===== src/rtl/tab_hash_pkg.sv =====
`default_nettype none
// ============================================================================
// Module      : tab_hash_pkg
// Description : Shared definitions for the tabulation-hash table, its loader
//               and the hash datapath.
//               - Default table geometry, so every unit agrees on it.
//               - Loader FSM state encoding.
// Revision    : 1.0 - initial release
// ============================================================================
package tab_hash_pkg;

  // Default table geometry.
  localparam int unsigned TAB_NLOC  = 256;
  localparam int unsigned TAB_DBITS = 32;

  // Loader FSM states.
  typedef enum logic [1:0] {
    IDLE = 2'd0,
    LOAD = 2'd1,
    DONE = 2'd2
  } load_state_e;

endpackage : tab_hash_pkg
`default_nettype wire


===== src/rtl/tab_wr_stage.sv =====
`default_nettype none
// ============================================================================
// Module      : tab_wr_stage
// Description : Registered table write port. It captures one write request
//               and presents it to the table storage on the next cycle.
//               Address and data hold between writes; only the enable
//               pulses.
// Ports       :
//   clk      in   clock, rising edge
//   rst_n    in   asynchronous active-low reset
//   wr_i     in   write request this cycle
//   addr_i   in   [AW-1:0]  write address
//   data_i   in   [Dbits-1:0] write data
//   we_o     out  registered write enable
//   addr_o   out  registered write address
//   data_o   out  registered write data
// Revision    : 1.0 - initial release
// ============================================================================
module tab_wr_stage #(
  parameter int unsigned AW    = 8,
  parameter int unsigned Dbits = 32
) (
  input  logic             clk,
  input  logic             rst_n,
  input  logic             wr_i,
  input  logic [AW-1:0]    addr_i,
  input  logic [Dbits-1:0] data_i,
  output logic             we_o,
  output logic [AW-1:0]    addr_o,
  output logic [Dbits-1:0] data_o
);

  logic             we_q;
  logic [AW-1:0]    addr_q;
  logic [Dbits-1:0] data_q;

  always_ff @(posedge clk or negedge rst_n) begin
    if (!rst_n) begin
      we_q   <= 1'b0;
      addr_q <= '0;
      data_q <= '0;
    end else begin
      we_q <= wr_i;
      // Address and data are captured only on a write. The table sees
      // stable values when the enable is low.
      if (wr_i) begin
        addr_q <= addr_i;
        data_q <= data_i;
      end
    end
  end

  assign we_o   = we_q;
  assign addr_o = addr_q;
  assign data_o = data_q;

endmodule : tab_wr_stage
`default_nettype wire


===== src/rtl/tab_table_loader.sv =====
`default_nettype none
// ============================================================================
// Module      : tab_table_loader
// Description : Writer side of the tabulation-hash static table. It accepts
//               a valid/ready stream of entries and writes them to addresses
//               0..Nloc-1 in order through a registered write port. It also
//               tracks progress, accumulates an XOR checksum and flags
//               completion.
// Ports       :
//   clk           in   clock, rising edge
//   rst_n         in   asynchronous active-low reset
//   start         in   pulse; begins a fresh load at address 0
//   abort         in   pulse; cancels an in-progress load
//   s_valid       in   entry stream valid
//   s_data        in   [Dbits-1:0] entry value
//   s_ready       out  loader accepts an entry this cycle
//   tbl_we        out  table write enable (registered)
//   tbl_addr      out  [AW-1:0] table write address (registered)
//   tbl_wdata     out  [Dbits-1:0] table write data (registered)
//   busy          out  load in progress
//   done          out  sticky; the full table is loaded
//   loaded_count  out  [CW-1:0] entries accepted in the current/last load
//   checksum      out  [Dbits-1:0] XOR of the accepted entries
// Revision    : 1.0 - initial release
// ============================================================================
module tab_table_loader
  import tab_hash_pkg::*;
#(
  parameter  int unsigned Nloc  = TAB_NLOC,
  parameter  int unsigned Dbits = TAB_DBITS,
  localparam int unsigned AW    = $clog2(Nloc),
  localparam int unsigned CW    = $clog2(Nloc + 1)
) (
  input  logic             clk,
  input  logic             rst_n,
  input  logic             start,
  input  logic             abort,
  input  logic             s_valid,
  input  logic [Dbits-1:0] s_data,
  output logic             s_ready,
  output logic             tbl_we,
  output logic [AW-1:0]    tbl_addr,
  output logic [Dbits-1:0] tbl_wdata,
  output logic             busy,
  output logic             done,
  output logic [CW-1:0]    loaded_count,
  output logic [Dbits-1:0] checksum
);

  localparam logic [AW-1:0] LAST_ADDR = AW'(Nloc - 1);

  load_state_e      state_q, state_d;
  logic [AW-1:0]    ptr_q,   ptr_d;
  logic [CW-1:0]    cnt_q,   cnt_d;
  logic [Dbits-1:0] csum_q,  csum_d;
  logic             done_q,  done_d;

  logic accept;
  logic at_last;

  // Abort masks ready combinationally. An entry presented in the abort
  // cycle is therefore never taken and never written.
  assign s_ready = (state_q == LOAD) && !abort;
  assign accept  = s_valid && s_ready;
  assign at_last = (ptr_q == LAST_ADDR);

  // --------------------------------------------------------------------------
  // State register
  // --------------------------------------------------------------------------
  always_ff @(posedge clk or negedge rst_n) begin
    if (!rst_n) begin
      state_q <= IDLE;
      ptr_q   <= '0;
      cnt_q   <= '0;
      csum_q  <= '0;
      done_q  <= 1'b0;
    end else begin
      state_q <= state_d;
      ptr_q   <= ptr_d;
      cnt_q   <= cnt_d;
      csum_q  <= csum_d;
      done_q  <= done_d;
    end
  end

  // --------------------------------------------------------------------------
  // Next-state logic
  // --------------------------------------------------------------------------
  always_comb begin
    state_d = state_q;
    ptr_d   = ptr_q;
    cnt_d   = cnt_q;
    csum_d  = csum_q;
    done_d  = done_q;

    case (state_q)
      IDLE, DONE: begin
        // Abort is ignored here. Start begins a fresh load.
        if (start) begin
          state_d = LOAD;
          ptr_d   = '0;
          cnt_d   = '0;
          csum_d  = '0;
          done_d  = 1'b0;
        end
      end

      LOAD: begin
        // Start is ignored while loading. Abort keeps the partial count
        // and checksum for inspection.
        if (abort) begin
          state_d = IDLE;
        end else if (accept) begin
          cnt_d  = cnt_q + CW'(1);
          csum_d = csum_q ^ s_data;
          if (at_last) begin
            // The pointer stays on the last address rather than wrapping.
            // done rises together with the final registered write.
            state_d = DONE;
            done_d  = 1'b1;
          end else begin
            ptr_d = ptr_q + AW'(1);
          end
        end
      end

      default: begin
        state_d = IDLE;
      end
    endcase
  end

  // --------------------------------------------------------------------------
  // Registered write port: one table write per accepted entry, one cycle
  // later. The final write drains in the first DONE cycle.
  // --------------------------------------------------------------------------
  tab_wr_stage #(
    .AW    (AW),
    .Dbits (Dbits)
  ) u_wr_stage (
    .clk    (clk),
    .rst_n  (rst_n),
    .wr_i   (accept),
    .addr_i (ptr_q),
    .data_i (s_data),
    .we_o   (tbl_we),
    .addr_o (tbl_addr),
    .data_o (tbl_wdata)
  );

  assign busy         = (state_q == LOAD);
  assign done         = done_q;
  assign loaded_count = cnt_q;
  assign checksum     = csum_q;

endmodule : tab_table_loader
`default_nettype wire


===== config.mk =====
export PLATFORM = ihp-sg13g2
export DESIGN_NAME = tab_table_loader
export DESIGN_NICKNAME = d
export VERILOG_FILES = /design/src/rtl/tab_hash_pkg.sv /design/src/rtl/tab_wr_stage.sv /design/src/rtl/tab_table_loader.sv
export SDC_FILE = /design/constraint.sdc
export NUM_CORES = 1
export LEC_CHECK = 0
export BUFFER_PORTS_ARGS = -buffer_cell sg13g2_buf_4
export CORE_UTILIZATION = 45
export CTS_BUF_LIST = sg13g2_buf_8 sg13g2_buf_16
export CTS_CLUSTER_SIZE = 5
export DETAILED_ROUTE_END_ITERATION = 8
export PLACE_DENSITY = 0.68
export SLEW_MARGIN = 20
export SYNTH_ARGS = -nofsm -noshare
export SYNTH_HDL_FRONTEND = slang
export SYNTH_SLANG_ARGS = --single-unit

===== constraint.sdc =====
create_clock -name clk -period 1.6 [get_ports clk]
set_input_delay 0.08 -clock clk [delete_from_list [all_inputs] [get_ports clk]]
set_output_delay 0.08 -clock clk [all_outputs]
set_load 0.01 [all_outputs]

Word-level counts from Yosys, hierarchy flattened
Index checks and enable logic that the tools add are counted.
{"block": "classes", "muxes": 23, "n_addsub": 2, "reduce_logical": 10, "n_eq_ne": 10, "n_bitwise": 1}
{"cell": "two-way mux 32 bit", "n": 3}
{"cell": "case mux 32 bit (2 select lines)", "n": 1}
{"cell": "two-way mux 8 bit", "n": 4}
{"cell": "XOR 32 bit", "n": 1}
{"cell": "two-way mux 9 bit", "n": 3}
{"cell": "case mux 9 bit (2 select lines)", "n": 1}
{"cell": "case mux 8 bit (2 select lines)", "n": 1}
{"cell": "AND reduction 5 bit", "n": 2}
{"cell": "adder 9 x 1 -> 9 bit, second input constant", "n": 1}
{"cell": "adder 8 x 1 -> 8 bit, second input constant", "n": 1}
{"cell": "== test 8 bit, second input constant", "n": 1}
{"cell": "two-way mux 2 bit", "n": 4}
{"cell": "inequality test 2 bit, second input constant", "n": 3}
{"cell": "inequality test 3 x 2 -> 1 bit, second input constant", "n": 2}
{"cell": "two-way mux 1 bit", "n": 4}
{"cell": "inequality test 2 x 1 -> 1 bit, second input constant", "n": 2}
{"cell": "case mux 2 bit (2 select lines)", "n": 1}
{"cell": "AND reduction 4 bit", "n": 1}
{"cell": "AND reduction 3 bit", "n": 1}
{"cell": "== test 2 x 1 -> 1 bit, second input constant", "n": 1}
{"cell": "== test 2 bit, second input constant", "n": 1}
{"cell": "logical AND 1 bit", "n": 2}
{"cell": "zero test 2 bit", "n": 1}
{"cell": "case mux 1 bit (2 select lines)", "n": 1}
{"cell": "3 further kinds", "n": 3}
{"block": "word_totals", "reg_bits": 93, "inputBits": 37, "out_inout_bits": 85}

Logic depth before layout (Yosys ltp)
Gate-level depths: netlist (run 1).
{"block": "logic_depth", "ltp_word": 6, "mapped_depth": 6, "depth_no_buf": 6}

By module
From an unflattened synthesis (run 1), not the netlist that was laid out.
{"block": "unflattened", "cells_unflattened": 333, "hier_area_um2": 7419.1}
{"mod": "tab_table_loader", "cells_each": 247, "seq_area_each_um2": 2547.4, "instances": 1, "area_per_inst_um2": 4458.0}
{"mod": "tab_wr_stage", "cells_each": 86, "seq_area_each_um2": 2008.5, "instances": 1, "area_per_inst_um2": 2961.1}

Least setup slack after synthesis (run 1)
Ideal clock, no wire load.
{"block": "synth_path", "kind": "flip-flop to flip-flop", "from": "register state_q[1]", "to": "register cnt_q[8] (netlist: loaded_count[8])", "n_path_buf": 1, "arrival_ns": 0.778, "synth_period_minus_slack_ns": 0.905, "setup_slack_ns": 0.695, "setup_time_ns": 0.127, "stages_incl_launch_ff": 7, "cell_sequence": "dfrbpq_1 -> nand2b_2 -> inv_4 -> buf_8 -> nand3_1 -> or4_1 -> o21ai_1"}
{"block": "synth_via", "elab_chain_cells": 5, "word_cells_on_any_way": 12, "cone_classes": "eq/ne (5); mux (1); reduce/logical (6)"}
{"element": "start: declaration", "line_no": "tab_table_loader.sv:52", "rtl": "load_state_e state_q, state_d;"}
{"element": "start signal: assignment", "line_no": "tab_table_loader.sv:78", "rtl": "state_q <= state_d;"}
{"element": "== test 2 x 1 -> 1 bit", "line_no": "tab_table_loader.sv:63, tab_table_loader.sv:96"}
{"element": "logical AND 1 bit", "line_no": "tab_table_loader.sv:63", "rtl": "assign s_ready = (state_q == LOAD) && !abort;"}
{"element": "logical AND 1 bit", "line_no": "tab_table_loader.sv:64", "rtl": "assign accept = s_valid && s_ready;"}
{"element": "inequality test 2 x 1 -> 1 bit (no line)"}
{"element": "AND reduction 4 bit (no line)"}
{"element": "end signal: assignment", "line_no": "tab_table_loader.sv:80", "rtl": "cnt_q <= cnt_d;"}
{"element": "end: declaration", "line_no": "tab_table_loader.sv:54", "rtl": "logic [CW-1:0] cnt_q, cnt_d;"}
Several ways; a longest one is shown, not always the timed one.
A chain may end at the register's enable or synchronous reset.

Worst setup path after layout (run 1)
{"block": "layout_path", "from": "register state_q[0]", "to": "output port busy"}
{"block": "layout_via", "elab_chain_cells": 1}
{"element": "== test 2 x 1 -> 1 bit", "line_no": "tab_table_loader.sv:151", "rtl": "assign busy = (state_q == LOAD);"}
{"element": "end: declaration", "line_no": "tab_table_loader.sv:44", "rtl": "output logic busy,"}
No other way between the ends.

==> flow_summary.yaml, run 1 <==
pwr:
  power.leakage_nw: 402
  cellPowerDensity_mw_per_mm2: 677
  ir_worst_vdd_v: 0.00888
sta:
  worst_slack_ns: 0.389
  timing.fmax_mhz: 826
  slew_viol_final: 0
  drv_fanout: 1
  min_period_ns: 1.21
  fin_tns_setup_ns: 0
  setup_viol: 0
  hold_viol: 0
  worstMarginPinSlew_ns: 0.342
  fin_crit_sh_pct: 75.7
  slew-limit-headroom_pct: 86.4
  skew_ns: 0.00230
  rsz0062_at_grt: "false"
run:
  maxCapViolCount: 0
synthesis:
  synth_cell_type_count: 29
  yosysSeqAreaShare_pct: 63.8
  synth_top_cell_area_share_pct: 63.8
  netlist_area_sq_mm: 0.00714
  syn_area_per_cell_sq_um: 19.8
  synth.largest_area_cell: "dfrbpq_1"
  synthTopCellsByCount: "93 x dfrbpq_1, 42 x nand3_1, 41 x nor2_1"
  ys.flop_type: "dfrbpq_1"
  synthMostInstantiatedCell: "dfrbpq_1"
  synthCells: 360
  ys_seq_elements: 93
  syn_nets: 397
  synth.top_cells.by_area: "dfrbpq_1 64%, xor2_1 7.1%, nand3_1 5.3%"
  ys_warn_count: 1
final_layout:
  syn2layout_area_growth_pct: 44.9
  drive_above_1_share_pct: 27.0
  fill_cells: 661
  antenna_cells: 0
  final_nets: 596
global_routing:
  track_usage_pct: 8.16
  antenna_found_initial: 0
  gr-total-overflow: 0
  grt_pass1_vias: 3431
  grt_pass1_wl_mm: 23.7
  grt_max_degree: 17
critical_path:
  endpoint: "busy"
  reg2reg_to: "checksum[14]$_DFFE_PN0P_"
  cpMaxStageDelayCell: "dfrbpq_1"
  worstSetupStartpoint: "state_q[0]$_DFFE_PN0P_"
  cp.required_ns: 1.52
  cp_max_fo: 8
  path_cells: "nand2b_2, inv_4, buf_2, buf_1, buf_4"
  r2r_slack_ns: 0.40
  rr_worst_depth: 7
  worstSetupPathType: "flop to primary output"
  critPathMaxStageDelay_ns: 0.22
  worstPathArrival_ns: 1.13
  endpoint_kind: "primary output"
  startpoint_type: "flop"
  r2r-start: "state_q[0]$_DFFE_PN0P_"
cts:
  cts_tree: "done"
  cts_made_buffers: 17
  clock-root-buffer: "buf_8"
  clock_latency_ns: 0.29
  cts.sinks: 93
  clk_pin_slew_ns: 0.03
  htreeDepth: 4
  clockBufferDepth: 2
detailed_routing:
  dr.first_iter.drc_count: 204
  postRouteAntennaNets: 0
  routedWlPerCell_um: 27.2
  wl_mm: 15.2
  routed_via_density: 5.62
  dr.pass1.iters: 4
  vias: 3147
  drc: 0
floorplanning:
  die_w_um: 161
  die_h_um: 161
  floorplan.initialDensity_pct: 47.1
  ioPinCount: 122
  coreArea_sq_mm: 0.0152
  dieArea_sq_mm: 0.0259
  core.rowCount: 32
  nWellTaps: 0
placement:
  pre_cts_ws_ns: 0.417
  numPortBuffers: 121
  gp_congestion: 0.545
  hpwlAfterDp_mm: 11.5
status:
  violations: "max-fanout violations"
  outcome: "finished, violations left"
worst_hold_path:
  hp-class: "primary input to flop"
-- area by class of cell --
cell class / instances / area (sq um) / area share, %
clock buffer: 17 / 749 / 7.24
clock inverter: 3 / 16.3 / 0.158
inverter: 38 / 214 / 2.07
multi-input combinational: 211 / 2190 / 21.1
sequential: 93 / 4560 / 44.0
timing repair buffer: 198 / 2630 / 25.4
-- worst min-delay path by stage --
stage	from	to	slack, ns	depth (start not counted)
2_1_floorplan	start	ptr_q[6]$_DFFE_PN0P_	0.17	1
3_3_place_gp	s_data[24]	u_wr_stage.data_o[24]$_DFFE_PN0P_	0.27	3
3_5_place_dp	start	ptr_q[6]$_DFFE_PN0P_	0.27	2
4_1_cts	abort	state_q[0]$_DFFE_PN0P_	0.06	3
5_1_grt	abort	state_q[0]$_DFFE_PN0P_	0.06	3
6_report	abort	state_q[0]$_DFFE_PN0P_	0.06	3
-- worst max-delay path: cells and delay by family, from the launching register on --
| family | cells | cell delay [ns] |
|---|---|---|
| flops | 1 | 0.22 |
| simple gates | 1 | 0.13 |
| buf+inv | 4 | 0.50 |
-- through the flow --
step	std cells	total power [mW]	utilization, %	instance area [sq um]	hold slack (ns)
global route	560	7.25	68.3	10400	0.0592
global placement	507	4.79	59.7	9050	0.267
finish	560	7.01	68.3	10400	0.0624
CTS	560	7.06	68.3	10400	0.0582
detailed placement	507	4.81	59.7	9050	0.267
floorplan	360	4.17	-	7140	0.166
-- cell usage in the layout, fill, tap and decap left out, types with 2 or more instances in the layout --
cell,instances
a21o_1,3
a21oi_1,8
a221oi_1,2
and2_1,4
and3_1,3
and4_1,2
buf_1,37
buf_16,16
buf_2,7
buf_4,121
dfrbpq_1,93
dlygate4sd3_1,33
inv_1,39
mux2_1,8
nand2_1,4
nand2_2,2
nand2b_1,3
nand3_1,42
nand4_1,4
nor2_1,41
nor2b_1,3
nor3_1,2
o21ai_1,39
xnor2_1,2
xor2_1,35
-- timing repair --
action,4_1_cts,5_1_grt
hold endpoints to repair,34,0
hold buffers,33,0
setup buffers,0,0
gates resized for setup,0,0
-- report_power, final --
part           internal (mW)  switching (mW)
clock network           1.50           0.680
logic                  0.589           0.438
registers               3.64           0.162
total                   5.73            1.28
-- per-layer routing --
layer | wire length (um) | GRT usage [%] | up-vias
Metal1 | - | - | 1661
Metal4 | 130 | 0.262 | 0
Metal2 | 7930 | 20.1 | 1451
Metal3 | 7160 | 13.1 | 35
Metal5 | 0 | 0 | -
-- kinds of logic after synthesis --
family,Yosys count,synth area share [%]
compound gates,52,6.91
mux,8,2.03
buf+inv,56,5.56
flops,93,63.8
simple gates,114,14.2
xor+xnor,37,7.52
-- registers in the layout, indices dropped and copies added, names as in the netlist --
name and flops:
checksum 32, u_wr_stage.data_o 32, loaded_count 9, ptr_q 8
u_wr_stage.addr_o 8, state_q 2, done 1, u_wr_stage.we_o 1
No activity file was read; power rests on OpenSTA's default activity.
==> run 2: changes to the inputs <==
==> constraint.sdc (replaced) <==
create_clock -name clk -period 1.17 [get_ports clk]
set_input_delay 0.0585 -clock clk [delete_from_list [all_inputs] [get_ports clk]]
set_output_delay 0.0585 -clock clk [all_outputs]
set_load 0.01 [all_outputs]
==> run 2 against run 1 <==
  * The run still ends with max-fanout violations unresolved
  * Sequential cell count is the same
  * Critical path depth grew 2
  * Final cell count grew 0.71%
  * Critical path type is now flop to flop
  * Largest cell class unchanged
  * Largest power group unchanged
==> flow_summary.yaml, run 2 (synthesized netlist as in run 1, its figures left out) <==
status:
  outcome: "finished, violations left"
  violations: "max-fanout violations"
pwr:
  cellPowerDensity_mw_per_mm2: 916
  power.leakage_nw: 394
  ir_worst_vdd_v: 0.0112
sta:
  fin_tns_setup_ns: 0
  slew_viol_final: 0
  slew-limit-headroom_pct: 89.3
  rsz0062_at_grt: "false"
  fin_crit_sh_pct: 91.4
  setup_viol: 0
  min_period_ns: 1.07
  skew_ns: 0.00354
  drv_fanout: 1
  timing.fmax_mhz: 935
  hold_viol: 0
  worstMarginPinSlew_ns: 0.268
floorplanning:
  die_h_um: 161
  die_w_um: 161
  floorplan.initialDensity_pct: 47.1
  nWellTaps: 0
  coreArea_sq_mm: 0.0152
  dieArea_sq_mm: 0.0259
  core.rowCount: 32
  ioPinCount: 122
global_routing:
  antenna_found_initial: 0
  metal2_usage_pct: 19.7
  grtUsagemetal3_pct: 13.6
  grt_max_degree: 17
  grt_pass1_vias: 3432
  top_usage_layer: "Metal2"
  track_usage_pct: 8.16
  grtUsagemetal4_pct: 0
  gr-total-overflow: 0
  grt_pass1_wl_mm: 23.8
final_layout:
  fin_cells: 564
  mostFrequentLayoutCells: "123 x buf_4, 93 x dfrbpq_1, 42 x nand3_1"
  antenna_cells: 0
  mostFrequentLayoutCell: "buf_4"
  final_nets: 600
  syn2layout_area_growth_pct: 47.3
  drive_above_1_share_pct: 29.4
cts:
  clockBufferDepth: 2
  cts.sinks: 93
  cts_made_buffers: 17
  clock-root-buffer: "buf_8"
  cts_tree: "done"
  htreeDepth: 4
  cts_resized: 0
  clk_pin_slew_ns: 0.03
  clock_latency_ns: 0.29
placement:
  numPortBuffers: 121
  gp_congestion: 0.533
  place_inst: 510
  hpwlAfterDp_mm: 11.5
critical_path:
  cp_max_fo: 8
  worstPathArrival_ns: 1.24
  startpoint_type: "flop"
  endpoint_kind: "flop"
  r2r_slack_ns: 0.10
  r2r-start: "state_q[1]$_DFFE_PN0P_"
  worstSetupPathType: "flop to flop"
  cp.required_ns: 1.34
  rr_worst_depth: 7
  worstSetupStartpoint: "state_q[1]$_DFFE_PN0P_"
  reg2reg_to: "checksum[11]$_DFFE_PN0P_"
worst_hold_path:
  hold_depth: 3
  hold_end: "state_q[0]$_DFFE_PN0P_"
  hp-class: "primary input to flop"
  min-delay-start: "abort"
detailed_routing:
  wl_mm: 15.0
  routedWlPerCell_um: 26.6
  drc: 0
  postRouteAntennaNets: 0
  dr.pass1.iters: 4
  dr.first_iter.drc_count: 79
  vias: 3088
  routed_via_density: 5.48
run:
  maxCapViolCount: 0
## run 2: cell count changes in the layout (fill, tap and decap cells not counted)
cell / previous run / this run
buf_2: 7 / 13
buf_8: 1 / 8
buf_4: 121 / 123
buf_1: 37 / 26
## run 2: final cells by class
| class | instances | area (sq um) |
|---|---|---|
| repair buffers | 202 | 2800 |
| multi-input cells | 211 | 2190 |
| flip-flops and latches | 93 | 4560 |
| fillers | 663 | 4630 |
| clock buffers | 17 | 749 |
| clock inverters | 3 | 16.3 |
| inverters | 38 | 214 |
## run 2: critical path, stage by stage, from the launching register on
cell      delay (ns)
dfrbpq_1        0.18
nand2b_2        0.13
inv_4           0.07
buf_8           0.09
buf_2           0.13
nand3_1         0.15
xor2_1          0.14
nor2_1          0.07
## run 2: per-layer routing
layer,wire length [um],part of all wire (%)
Metal2,7870,52
Metal3,7120,47
Metal5,0,0
Metal4,37,0.25
## run 2: timing repair
item / in CTS / in global routing
endpoints found under the setup margin: 0 / 2
hold buffers: 33 / 0
hold endpoints to repair: 35 / 0
setup buffers: 0 / 1
## run 2: where the power goes
| part | internal (mW) | total (mW) | switching, mW |
|---|---|---|---|
| combinational | 0.850 | 1.46 | 0.606 |
| sequential | 4.98 | 5.21 | 0.225 |
| clock | 2.05 | 2.98 | 0.924 |
| total | 7.88 | 9.64 | 1.76 |
## run 2: worst max path at each step
stage | endpoint | slack (ns)
2_1_floorplan | loaded_count[8]$_DFFE_PN0P_ | 0.27
3_3_place_gp | u_wr_stage.data_o[11]$_DFFE_PN0P_ | 0.13
3_5_place_dp | checksum[11]$_DFFE_PN0P_ | 0.05
4_1_cts | checksum[11]$_DFFE_PN0P_ | 0.06
5_1_grt | checksum[25]$_DFFE_PN0P_ | 0.003
6_report | checksum[11]$_DFFE_PN0P_ | 0.10
## run 2: through the flow
step           power (mW)  setup WS (ns)  utilization (%)  instance area (sq um)  hold WS [ns]
2_1_floorplan        5.71          0.265                -                   7140         0.144
4_1_cts              9.70         0.0640             69.4                  10500        0.0280
6_report             9.64          0.100             69.4                  10500        0.0309
3_3_place_gp         6.61          0.127             60.8                   9210         0.244
3_5_place_dp         6.64         0.0532             60.8                   9210         0.244
5_1_grt              9.98        0.00291             69.4                  10500        0.0379
